### src/rtl/riscv_busc_pkg.sv
// Shared types and helpers for the handshaked bus crossbar select/response block.
package riscv_busc_pkg;

    typedef enum logic {
        BUSC_IDLE,
        BUSC_RESP
    } busc_state_e;

    // Width of the slave-index field; a single slave still needs one bit.
    function automatic int unsigned sel_w(input int unsigned nslaves);
        return (nslaves <= 2) ? 1 : $clog2(nslaves);
    endfunction

endpackage

### src/rtl/riscv_busc_dec.sv
// Combinational slave decoder: address index field to one-hot select and decode error.
module riscv_busc_dec
    import riscv_busc_pkg::*;
#(
    parameter int unsigned NSLAVES = 4,
    localparam int unsigned SEL_W  = sel_w(NSLAVES)
) (
    input  logic [SEL_W-1:0]   field,
    output logic [SEL_W-1:0]   idx,
    output logic [NSLAVES-1:0] sel,
    output logic               decode_err
);

    assign idx        = field;
    assign decode_err = (32'(field) >= NSLAVES);

    always_comb begin
        sel = '0;
        for (int i = 0; i < NSLAVES; i++) begin
            sel[i] = !decode_err && (field == SEL_W'(i));
        end
    end

endmodule

### src/rtl/riscv_busc_hs.sv
// Handshaked slave select and response mux: one outstanding transaction, registered
// response, decode-error and timeout error responses.
module riscv_busc_hs
    import riscv_busc_pkg::*;
#(
    parameter int unsigned XLEN          = 32,
    parameter int unsigned NSLAVES       = 4,
    parameter int unsigned SLV_START_IDX = 28,
    parameter int unsigned TIMEOUT       = 255
) (
    input  logic                clk,
    input  logic                rst,
    input  logic                m_req_i,
    input  logic                m_we_i,
    input  logic [XLEN-1:0]     m_addr_i,
    input  logic [XLEN-1:0]     m_wdata_i,
    input  logic [XLEN/8-1:0]   m_be_i,
    output logic                m_gnt_o,
    output logic                m_rvalid_o,
    output logic [XLEN-1:0]     m_rdata_o,
    output logic                m_err_o,
    output logic [NSLAVES-1:0]  s_req_o,
    output logic                s_we_o,
    output logic [XLEN-1:0]     s_addr_o,
    output logic [XLEN-1:0]     s_wdata_o,
    output logic [XLEN/8-1:0]   s_be_o,
    input  logic [NSLAVES-1:0]  s_gnt_i,
    input  logic [NSLAVES-1:0]  s_rvalid_i,
    input  logic [XLEN-1:0]     s_rdata_i [0:NSLAVES-1]
);

    localparam int unsigned SEL_W = sel_w(NSLAVES);
    localparam int unsigned CNT_W = $clog2(TIMEOUT + 1);
    localparam logic [CNT_W-1:0] CNT_LAST = CNT_W'(TIMEOUT - 1);
    localparam logic [CNT_W-1:0] CNT_MAX  = CNT_W'(TIMEOUT);

    busc_state_e        state;
    logic [CNT_W-1:0]   cnt;
    logic [SEL_W-1:0]   owner;

    logic [SEL_W-1:0]   idx;
    logic [NSLAVES-1:0] sel;
    logic               decode_err;
    logic               slave_gnt;
    logic               owner_rvalid;
    logic [XLEN-1:0]    owner_rdata;

    riscv_busc_dec #(
        .NSLAVES (NSLAVES)
    ) u_dec (
        .field      (m_addr_i[SLV_START_IDX +: SEL_W]),
        .idx        (idx),
        .sel        (sel),
        .decode_err (decode_err)
    );

    assign slave_gnt = |(s_gnt_i & sel);

    assign s_req_o = (state == BUSC_IDLE && m_req_i) ? sel : '0;
    assign m_gnt_o = (state == BUSC_IDLE) && m_req_i && (decode_err || slave_gnt);

    assign s_we_o    = m_we_i;
    assign s_addr_o  = m_addr_i;
    assign s_wdata_o = m_wdata_i;
    assign s_be_o    = m_be_i;

    // Only the owning slave's response is observed; everyone else is ignored.
    always_comb begin
        owner_rvalid = 1'b0;
        owner_rdata  = '0;
        for (int i = 0; i < NSLAVES; i++) begin
            if (owner == SEL_W'(i)) begin
                owner_rvalid = s_rvalid_i[i];
                owner_rdata  = s_rdata_i[i];
            end
        end
    end

    always_ff @(posedge clk or posedge rst) begin
        if (rst) begin
            state      <= BUSC_IDLE;
            cnt        <= '0;
            owner      <= '0;
            m_rvalid_o <= 1'b0;
            m_err_o    <= 1'b0;
            m_rdata_o  <= '0;
        end else begin
            m_rvalid_o <= 1'b0;
            m_err_o    <= 1'b0;
            m_rdata_o  <= '0;
            case (state)
                BUSC_IDLE: begin
                    if (m_req_i && decode_err) begin
                        m_rvalid_o <= 1'b1;
                        m_err_o    <= 1'b1;
                    end else if (m_req_i && slave_gnt) begin
                        owner <= idx;
                        cnt   <= '0;
                        state <= BUSC_RESP;
                    end
                end
                BUSC_RESP: begin
                    // A response arriving on the last wait cycle beats the timeout.
                    if (owner_rvalid) begin
                        m_rvalid_o <= 1'b1;
                        m_rdata_o  <= owner_rdata;
                        state      <= BUSC_IDLE;
                    end else if (cnt == CNT_LAST) begin
                        m_rvalid_o <= 1'b1;
                        m_err_o    <= 1'b1;
                        state      <= BUSC_IDLE;
                    end else if (cnt != CNT_MAX) begin
                        cnt <= cnt + 1'b1;
                    end
                end
                default: state <= BUSC_IDLE;
            endcase
        end
    end

endmodule
### config.mk
export PLATFORM = asap7
export DESIGN_NAME = riscv_busc_hs
export DESIGN_NICKNAME = d
export VERILOG_FILES = /design/src/rtl/riscv_busc_pkg.sv /design/src/rtl/riscv_busc_dec.sv /design/src/rtl/riscv_busc_hs.sv
export SDC_FILE = /design/constraint.sdc
export NUM_CORES = 1
export LEC_CHECK = 0
export CORE_ASPECT_RATIO = 0.7
export CORE_UTILIZATION = 35
export CORNER = TC
export DETAILED_ROUTE_END_ITERATION = 16
export DONT_BUFFER_PORTS = 1
export GPL_ROUTABILITY_DRIVEN = 0
export PLACE_DENSITY = 0.53
export SKIP_LAST_GASP = 1
export SLEW_MARGIN = 40
export SYNTH_ARGS = -nofsm -noshare
export SYNTH_HDL_FRONTEND = slang
export SYNTH_HIERARCHICAL = 1
export SYNTH_MINIMUM_KEEP_SIZE = 0
export SYNTH_SLANG_ARGS = --single-unit
### constraint.sdc
# times in ps, capacitances in fF
create_clock -name clk -period 301 [get_ports clk]
set_input_delay 60.2 -clock clk [delete_from_list [all_inputs] [get_ports clk]]
set_output_delay 60.2 -clock clk [all_outputs]
set_load 0.5 [all_outputs]
### Word-level counts from Yosys, hierarchy flattened

Index checks and enable logic that the tools add are counted.

* register bits after elaboration: 45
* word-level logic and storage cells: 54

* add/subtract/negate cells: 1
* eq/ne operators: 12
* multiplexer cells: 25
* bitwise logic cells: 2
* reduce and logical (&&, ||, !) cells: 8

Operator list (count)
* 32-bit 2-to-1 mux: 6
* 8-bit 2-to-1 mux: 4
* 8-bit case mux with 2 select lines: 1
* 1-bit 2-to-1 mux: 10
* 8-bit by 1-bit adder with 8-bit output, second input constant: 1
* 2-bit == test, second input constant: 4
* 8-bit == test, second input constant: 1
* 8-bit != test, second input constant: 1
* 1-bit case mux with 2 select lines: 3
* 4-bit bitwise AND: 1
* 2-bit by 1-bit == test with 1-bit output, second input constant: 2
* 2-bit zero test: 2
* 4-bit 2-to-1 mux: 1
* 2-bit by 1-bit != test with 1-bit output, second input constant: 2
* 2-bit != test, second input constant: 2
* 4-bit AND reduction: 1
* 4-bit OR reduction: 1
* 1-bit logical AND: 3
* 2-bit AND reduction: 1
* 1-bit inverter: 1

### Longest topological paths before layout

Gate-level depths: netlist (run 1).

* word-level depth: 7
* mapped depth: 9

### Cells and area by module

The synthesis (run 1) kept the hierarchy.

Modules (own cells, without submodules)
* riscv_busc_hs: times used 1, cells each 450, area each 51.380 um^2, sequential area each 17.059 um^2
* riscv_busc_dec: times used 1, cells each 9, area each 0.729 um^2, sequential area each 0.000 um^2

### Least setup slack after synthesis (run 1)

No wires, ideal clock.

* path type: input -> register
* start: input m_addr_i[28]
* end: register cnt[6]
* arrival: 271.8 ps
* data required time: 282.2 ps
* path slack: 10.4 ps
* stages on the path: 9
* buffers on the path: 2
* path through: INVx2 > AND2x4 > AO22x1 > OA211x2 > BUFx6f > OA222x2 > BUFx6f > AND5x1 > OR3x1

* cells in the longest elaborated chain, start to end: 6
* elaborated cells on any way between the ends: 9

RTL lines
* start: declaration: RTL line riscv_busc_hs.sv:15 `input logic [XLEN-1:0] m_addr_i,`
* 2-bit == test: RTL line riscv_busc_dec.sv:20 `sel[i] = !decode_err && (field == SEL_W'(i));`
* net sel[2]: RTL line riscv_busc_hs.sv:42 `logic [NSLAVES-1:0] sel;`
* 4-bit bitwise AND: RTL line riscv_busc_hs.sv:57 `assign slave_gnt = |(s_gnt_i & sel);`
* 4-bit OR reduction: RTL line riscv_busc_hs.sv:57
* 1-bit logical AND: RTL line riscv_busc_hs.sv:96 `end else if (m_req_i && slave_gnt) begin`
* 2-bit by 1-bit != test with 1-bit output (no source line)
* 4-bit AND reduction (no source line)
* end signal: assignment: RTL line riscv_busc_hs.sv:113 `cnt <= cnt + 1'b1;`
* end: declaration: RTL line riscv_busc_hs.sv:38 `logic [CNT_W-1:0] cnt;`

The timed path passes the listed nets, and every way through them passes these cells.
A chain may end at the register's enable or synchronous reset.

### Final worst setup path (run 1)

* start: register cnt[3]
* end: register cnt[1]

* cells in the longest elaborated chain, start to end: 3
* elaborated cells on any way between the ends: 5

RTL lines (RTL line)
* 8-bit != test or 8-bit == test (tied branches): riscv_busc_hs.sv:112, riscv_busc_hs.sv:108
* 2-bit by 1-bit != test with 1-bit output (no source line) or 2-bit != test (tied branches)
* 4-bit AND reduction (no source line) *

Every way passes the cells marked *; elsewhere a longest branch is shown, timed or not.

==> results.cfg, run 1 <==
[setup_path]
worst-path-max-fanout = 7
worstSetupPathType = reg2reg
worstPathRequired_ps = 342
worstPathCellList = OR4x2 -> OA21x2 -> OA222x2 -> BUFx3 -> OAI21x1 -> AO21x1
r2r_cells = 6
end_kind = flip-flop
rr_startpoint = cnt[3]
setup.worst_path.end = cnt[1]
worst_setup_path_start_kind = flip-flop
crit_start = cnt[3]
cp.arrival_ps = 319
ff2ff_setup_slack_ps = 23
slowest_stage = DFFASRHQNx1
max_stage_delay_ps = 76
r2r_end = cnt[1]

[layout]
diodes = 0
syn2layout_area_growth_pct = 0.02783
stdcell_area_um2 = 52.12
layout-drive-gt1-share_pct = 43.25
num-nets-final = 644
fillers = 720

[clocking]
clk_latency_ps = 58
numCtsBuffers = 5
clock_path_buffers = 2
cts_resized = 0
cts_root_buffer = BUFx4
cts.sinks = 45
htree_levels = 2
cts_tree = built
postCtsSetupBuffers = 0
path_clk_slew_ps = 26

[logic_synthesis]
synthCells = 459
synth.top_cells.by_count = 98 x BUFx2, 68 x AND2x2, 68 x AO21x1
ys_ff_latch = 45
synth.area.top_cells = DFFASRHQNx1 33%, BUFx2 14%, AND2x2 11%, AO21x1 11%, OA211x2 7.6%
synth_cell_types = 33
yosysWarnings = 33
yosysSeqAreaShare_pct = 32.74
yosysTopAreaCellShare_pct = 32.74
synth_largest_area_cell = DFFASRHQNx1
synthFlopType = DFFASRHQNx1
synthArstFlopShare_pct = 100.0
synthMostInstantiatedCell = BUFx2
syn_area_um2 = 52.11
syn_area_per_cell_um2 = 0.1135

[pwr]
switching_power_uw = 268.7
internal_power_uw = 409.8
finalPower_uw = 678.6
power.density_nw_per_um2 = 13020
combPwrFrac_pct = 58.4
p_sw_share_pct = 39.60
power.leakage_nw = 38.63
ir_worst_vdd_mv = 3.984
seq_power_share_pct = 27.4
clockPowerShare_pct = 14.2

[die]
core_area_um2 = 145.1
die_h_um = 12.21
dieArea_um2 = 202.4
start_util_pct = 35.91
io_pins = 316
rows = 37
die_w_um = 16.58

[placement]
portBuffers = 0
place_area_um2 = 51.23
place_ws_ps = 27.62
hpwl_um = 993.1

[sta]
min_period_ps = 278.3
slew_headroom_pct = 73.22
rsz0062_at_grt = no
totalNegativeSetupSlack_ps = 0
drv_slew = 0
clock.fmax_mhz = 3594
worst_pin_slew_ps = 85.68
fin_ws_ps = 22.72
finalHoldViolations = 0
hold_ws_ps = 6.171
fin_crit_sh_pct = 92.45
finalSetupViolCount = 0
clock_skew_ps = 3.423

[global_routing]
grt_max_degree = 34
grt-ovfl-total = 0
track_usage_pct = 7.188
grt_pass1_vias = 3697
grt_pass1_wl_um = 1845

[route]
vias = 3793
dr.pass1.iters = 4
drcViolationCount = 0
routed_via_density = 7.423
drt-wirelength-per-cell_um = 2.442
drt_iter0_drc = 56
antenna_left = 0
drt_wl_total_um = 1248

[worst_hold_path]
hold_class = in2reg

[status]
status = complete, no violations

[job]
drv_cap = 0
-- state kept, by name, summed over array words and instances (netlist names) --
register	count
m_rvalid_o	1
state	1
m_rdata_o	32
m_err_o	1
cnt	8
owner	2
-- how the worst min path moves through the flow --
stage | start | end | slack, ps | cells past startpoint
2_1_floorplan | cnt[7] | cnt[7] | 60 | 1
3_3_place_gp | cnt[7] | cnt[7] | 62 | 1
3_5_place_dp | rst | state | 45 | 1
4_1_cts | m_addr_i[28] | owner[0] | 4 | 1
5_1_grt | m_addr_i[28] | owner[0] | 2 | 1
6_report | m_addr_i[28] | owner[0] | 6 | 1
-- logic make-up after synthesis --
kind of cell | after synthesis | share of synthesized area, %
buffers and inverters | 148 | 18.33
AO/OA/AOI/OAI | 126 | 25.10
flip-flops | 45 | 32.74
AND/OR/NAND/NOR | 138 | 23.67
other | 2 | 0.1679
-- worst max-delay path: cells and delay by family (launching register included) --
| kind | cells | cell delay, ps |
|---|---|---|
| AO/OA/AOI/OAI | 4 | 102 |
| flip-flops | 1 | 76 |
| AND/OR/NAND/NOR | 1 | 52 |
| buffers and inverters | 1 | 30 |
-- power by group through the flow --
stage	logic, mW	clock network, mW	registers [mW]
6_report	0.396	0.0965	0.186
5_1_grt	0.419	0.104	0.188
3_5_place_dp	0.397	0	0.190
4_1_cts	0.399	0.0991	0.186
3_3_place_gp	0.393	0	0.189
2_1_floorplan	0.366	0	0.185
-- placed cells by master (no fill, tap or decap) --
cell,n
AND2x2,68
AND2x4,1
AND3x1,8
AND4x1,1
AND4x2,1
AND5x1,1
AO211x2,2
AO21x1,68
AO221x1,1
AO22x1,3
AO32x1,1
AOI21x1,4
AOI22x1,1
BUFx10,2
BUFx2,4
BUFx3,20
BUFx4,5
BUFx6f,2
DFFASRHQNx1,45
INVx1,45
INVx2,3
INVx4,1
NAND2x1,2
NOR2x1,9
OA211x2,34
OA21x2,6
OA222x2,1
OAI21x1,3
OAI22x1,2
OR2x2,36
OR2x4,1
OR3x1,6
OR4x1,1
OR4x2,2
OR5x1,1
TIEHIx1,45
TIELOx1,1
-- repair_timing --
item | 4_1_cts | 5_1_grt
setup endpoints to repair | 0 | 0
hold buffers | 2 | 0
endpoints found under the hold margin | 3 | 0
-- layout make-up --
class | count | area, um2 | share of cell area (%)
clock buffers | 7 | 0.6561 | 1.259
clock inverters | 1 | 0.08748 | 0.1678
inverters | 48 | 2.143 | 4.112
multi-input cells | 264 | 25.41 | 48.76
flip-flops and latches | 45 | 17.06 | 32.73
well taps | 74 | 2.158 | 4.140
tie cells | 46 | 2.012 | 3.860
repair buffers | 26 | 2.595 | 4.979
-- routing by layer --
metal / wire length (um) / track usage, % / vias up
M1: - / - / 1339
M2: 495 / 16.70 / 1899
M3: 479 / 11.88 / 330
M4: 162 / 3.207 / 189
M5: 94 / 3.343 / 34
M6: 17 / 1.000 / 2
M7: 0 / 0 / -
-- metrics by stage --
step | util [%] | cells
floorplan | - | 503
detailed placement | 35.31 | 501
finish | 35.92 | 511
CTS | 35.92 | 511
global placement | 34.92 | 498
global route | 35.92 | 511
Power figures use the tool's default switching activity.
==> inputs of run 2 (changes only) <==
--- a/config.mk
+++ b/config.mk
@@ -9,4 +9,5 @@
 export CORE_UTILIZATION = 35
 export CORNER = TC
+export CTS_BUF_LIST = BUFx4_ASAP7_75t_R BUFx8_ASAP7_75t_R
 export DETAILED_ROUTE_END_ITERATION = 16
 export DONT_BUFFER_PORTS = 1
==> constraint.sdc (replaced) <==
# times in ps, capacitances in fF
create_clock -name clk -period 301 [get_ports clk]
set_input_delay 15.05 -clock clk [delete_from_list [all_inputs] [get_ports clk]]
set_output_delay 15.05 -clock clk [all_outputs]
set_load 0.5 [all_outputs]
==> results.cfg, run 2 (same netlist as run 1, synthesis figures left out) <==
[layout]
largest_reg_flops = 32
layout-drive-gt1-share_pct = 47.79
layout_common_cells = 68 x AND2x2, 68 x AO21x1, 45 x INVx1, 45 x DFFASRHQNx1, 45 x TIEHIx1
largest-register = m_rdata_o
num-nets-final = 684
reg.largest.list = m_rdata_o x32, cnt x8, owner x2
syn2layout_area_growth_pct = 5.204
seq_area_um2 = 17.06
diodes = 0
multiInputGateArea_um2 = 25.41
fillers = 754
stdcell_area_um2 = 54.82

[sta]
finalHoldViolations = 0
min_period_ps = 273.3
rsz0062_at_grt = no
drv_slew = 0
worst_pin_slew_ps = 88.69
totalNegativeSetupSlack_ps = 0
finalSetupViolCount = 0
clock_skew_ps = 3.836
fin_crit_sh_pct = 90.79
clock.fmax_mhz = 3659
slew_headroom_pct = 72.29
fin_ws_ps = 27.71

[setup_path]
worstSetupPathType = reg2reg
rr_startpoint = state
cp.arrival_ps = 315
worst-path-max-fanout = 7
slowest_stage = DFFASRHQNx1
path_delay_family = compound AO/OA/AOI/OAI gates
crit_start = state
path_buf_inv = 1
end_kind = flip-flop
worstPathCellList = INVx1 -> OA21x2 -> OA222x2 -> AND5x1 -> OR3x1
max_stage_delay_ps = 74
worst_setup_path_start_kind = flip-flop
worstPathRequired_ps = 343

[clocking]
htree_levels = 2
cts_tree = built
path_clk_slew_ps = 25
postCtsSetupBuffers = 0
cts_root_buffer = BUFx4
cts.sinks = 45
clk_latency_ps = 57
clock_path_buffers = 2
numCtsBuffers = 5

[die]
core_area_um2 = 145.1
io_pins = 316
start_util_pct = 35.91
die_h_um = 12.21
dieArea_um2 = 202.4
rows = 37
die_w_um = 16.58

[route]
wl_m2_um = 498
antenna_left = 0
dr.pass1.iters = 4
drcViolationCount = 0
dr.max_layer_used = M6
vias = 3953
wl_m3_um = 500
drt-wirelength-per-cell_um = 2.352
drt_iter0_drc = 78
routed_via_density = 7.200
drt_wl_total_um = 1291
wl_m4_um = 169

[status]
status = complete, no violations

[pwr]
ir_worst_vdd_mv = 4.030
power.leakage_nw = 41.10
power.density_nw_per_um2 = 12390

[placement]
hpwl_um = 987.1
place_ws_ps = 31.61
portBuffers = 0
place_area_um2 = 51.12

[job]
drv_cap = 0

[global_routing]
grt-ovfl-total = 0
grt_pass1_wl_um = 1928
grt_pass1_vias = 3816
track_usage_pct = 7.412
grt_max_degree = 34

[worst_hold_path]
hold_start = s_rdata_i[110]
hold_class = in2reg
## run 2: cell count changes in the layout (fill, tap and decap cells not counted), sizes merged
| cell | change |
|---|---|
| BUF | +38 |
## run 2: final cells by class
| type | count | share of cell area (%) |
|---|---|---|
| repair buffers | 66 | 9.973 |
| inverters | 48 | 3.910 |
| clock buffers | 5 | 0.9309 |
| flip-flops and latches | 45 | 31.12 |
| clock inverters | 1 | 0.1064 |
| well taps | 74 | 3.936 |
| multi-input cells | 264 | 46.36 |
| tie cells | 46 | 3.670 |
## run 2: worst reg2reg max path: cells and delay by family (launching register included)
| family | cells | stage delay, ps |
|---|---|---|
| and+or+nand+nor | 2 | 62 |
| AOI/OAI and AO/OA | 2 | 83 |
| buffers and inverters | 1 | 37 |
| DFF | 1 | 74 |
## run 2: metal layers
layer / GRT usage (%) / vias to the layer above
M1: - / 1417
M2: 17.00 / 1986
M3: 12.27 / 323
M4: 3.341 / 195
M5: 3.649 / 32
M6: 1.000 / 0
M7: 0 / -
## run 2: path summary, 6_finish.rpt
kind / to / slack (ps) / cells past startpoint
max: cnt[6] / 28 / 5
min: m_rdata_o[14] / 2 / 3
max reg2reg: cnt[6] / 28 / 5
min reg2reg: cnt[7] / 62 / 1
max in group asynchronous: m_rdata_o[25] / 241 / 6
min in group asynchronous: m_rdata_o[4] / 8 / 5
## run 2: power by group
part           leakage (nW)  switching (mW)  total [mW]  internal [mW]
Combinational          33.8           0.189       0.407          0.218
Sequential             6.61          0.0239       0.186          0.162
Clock                 0.648          0.0551      0.0864         0.0313
Total                  41.1           0.268       0.679          0.411
## run 2: repair_timing
item,4_1_cts,5_1_grt
hold endpoints to repair,61,1
gates resized for setup,0,0
hold buffers,42,1
## run 2: per-stage QoR
step | instances | power, mW | hold WS (ps) | utilization (%)
detailed placement | 500 | 0.5853 | 12.39 | 35.23
finish | 549 | 0.6792 | 2.478 | 37.78
global placement | 498 | 0.5809 | 26.18 | 34.92
floorplan | 503 | 0.5512 | 41.97 | -
global route | 549 | 0.7120 | 0.001596 | 37.78
CTS | 548 | 0.6837 | 0.7109 | 37.73
==> inputs of run 3 (changes only) <==
- CORE_UTILIZATION: 35 -> 55
- PLACE_DENSITY: 0.53 -> 0.75
==> results.cfg, run 3 (same netlist as run 1, synthesis figures left out) <==
[route]
routed_via_density = 7.428
wl_m2_um = 386
drcViolationCount = 0
wl_m4_um = 213
dr.pass1.iters = 4
drt-wirelength-per-cell_um = 2.278
dr.max_layer_used = M6
wl_m3_um = 479
drt_iter0_drc = 138
antenna_left = 0
vias = 4041
drt_wl_total_um = 1239

[setup_path]
max_stage_delay_ps = 79
worstPathCellList = BUFx3 -> AND2x2 -> AO21x1 -> OR2x2 -> OA211x2
worst-path-max-fanout = 56
slowest_stage = DFFASRHQNx1
worst_setup_path_start_kind = flip-flop
worstPathRequired_ps = 354
ff2ff_setup_slack_ps = 8
end_kind = flip-flop
cp.arrival_ps = 347
worstSetupPathType = reg2reg

[clocking]
path_clk_slew_ps = 27
cts_tree = built
postCtsSetupBuffers = 0
clk_latency_ps = 58
cts_resized = 0
numCtsBuffers = 5
htree_levels = 2
clock_path_buffers = 2
cts_root_buffer = BUFx4
cts.sinks = 45

[status]
status = complete, no violations

[layout]
num-nets-final = 693
instances_no_fill = 544
diodes = 0
largest_reg_flops = 32
syn2layout_area_growth_pct = 5.987
layout-drive-gt1-share_pct = 48.97
layout_common_cells = 68 x AND2x2, 68 x AO21x1, 57 x BUFx2
largest-register = m_rdata_o
reg.largest.list = m_rdata_o x32, cnt x8, owner x2

[sta]
finalHoldViolations = 0
worst_pin_slew_ps = 152.0
finalSetupViolCount = 0
drv_slew = 0
slew_headroom_pct = 52.51
min_period_ps = 293.2
clock_skew_ps = 3.588
totalNegativeSetupSlack_ps = 0
rsz0062_at_grt = no
clock.fmax_mhz = 3410
hold_ws_ps = 1.163
fin_crit_sh_pct = 97.42

[die]
start_util_pct = 57.59
io_pins = 316
die_h_um = 10.14
core_area_um2 = 90.48
rows = 29
die_w_um = 13.63
dieArea_um2 = 138.3

[global_routing]
track_usage_pct = 10.48
grt_pass1_vias = 3792
grt-ovfl-total = 0
grt_pass1_wl_um = 1813
grt_max_degree = 57

[pwr]
power.leakage_nw = 41.86
power.density_nw_per_um2 = 12410
ir_worst_vdd_mv = 4.154

[worst_hold_path]
hold_class = in2reg

[placement]
hpwl_um = 939
place_inst = 479
portBuffers = 0

[job]
drv_cap = 0
[run 3: cell types whose count changed in the layout (fill, tap and decap cells not counted), sizes merged]
| cell | change |
|---|---|
| INV | +2 |
| BUF | +9 |
[run 3: layer usage]
metal	GRT usage [%]	vias up
M7	0	-
M6	0.7612	0
M5	7.497	18
M4	5.603	210
M3	17.56	358
M2	21.38	2018
M1	-	1437
[run 3: final timing paths]
path / start / to / cells past startpoint
worst min register to register: cnt[7] / cnt[7] / 1
max in group asynchronous: rst / m_rdata_o[9] / 6
worst max-delay path: owner[1] / m_rdata_o[27] / 5
worst min-delay path: s_rdata_i[98] / m_rdata_o[2] / 3
worst max register to register: owner[1] / m_rdata_o[27] / 5
min in group asynchronous: rst / m_rdata_o[28] / 5
[run 3: area by class of cell]
type                       instances  area, um2
clock buffer                       5     0.5103
inverter                          48      2.143
multi-input combinational        264      25.41
tie                               46      2.012
fill                             480      35.25
sequential                        45      17.06
tap                               58      1.691
clock inverter                     3     0.2624
timing repair buffer              75      6.138
[run 3: per-stage QoR]
step,worst slack [ps],cell area (um2),power [mW],utilization [%]
2_1_floorplan,27.61,54.03,0.5512,-
6_report,7.754,55.23,0.6853,61.04
3_3_place_gp,34.67,49.83,0.5637,55.08
5_1_grt,10.82,55.23,0.7152,61.04
3_5_place_dp,27.90,50.30,0.5711,55.59
4_1_cts,22.11,54.28,0.6801,59.99
[run 3: timing repair]
action	4_1_cts	5_1_grt
endpoints found under the setup margin	0	0
hold endpoints to repair	80	9
hold buffers	44	13
[run 3: where the power goes]
part / internal [mW] / switching (mW) / total (mW)
combinational: 0.219 / 0.185 / 0.403
sequential: 0.161 / 0.0233 / 0.185
clock: 0.0352 / 0.0621 / 0.0972
total: 0.415 / 0.270 / 0.685
[run 3: worst max-delay path, delay by kind of cell (launching register included)]
family,cells,cell delay [ps]
DFF,1,79
and+or+nand+nor,2,71
buffers and inverters,1,50
AOI/OAI and AO/OA,2,57
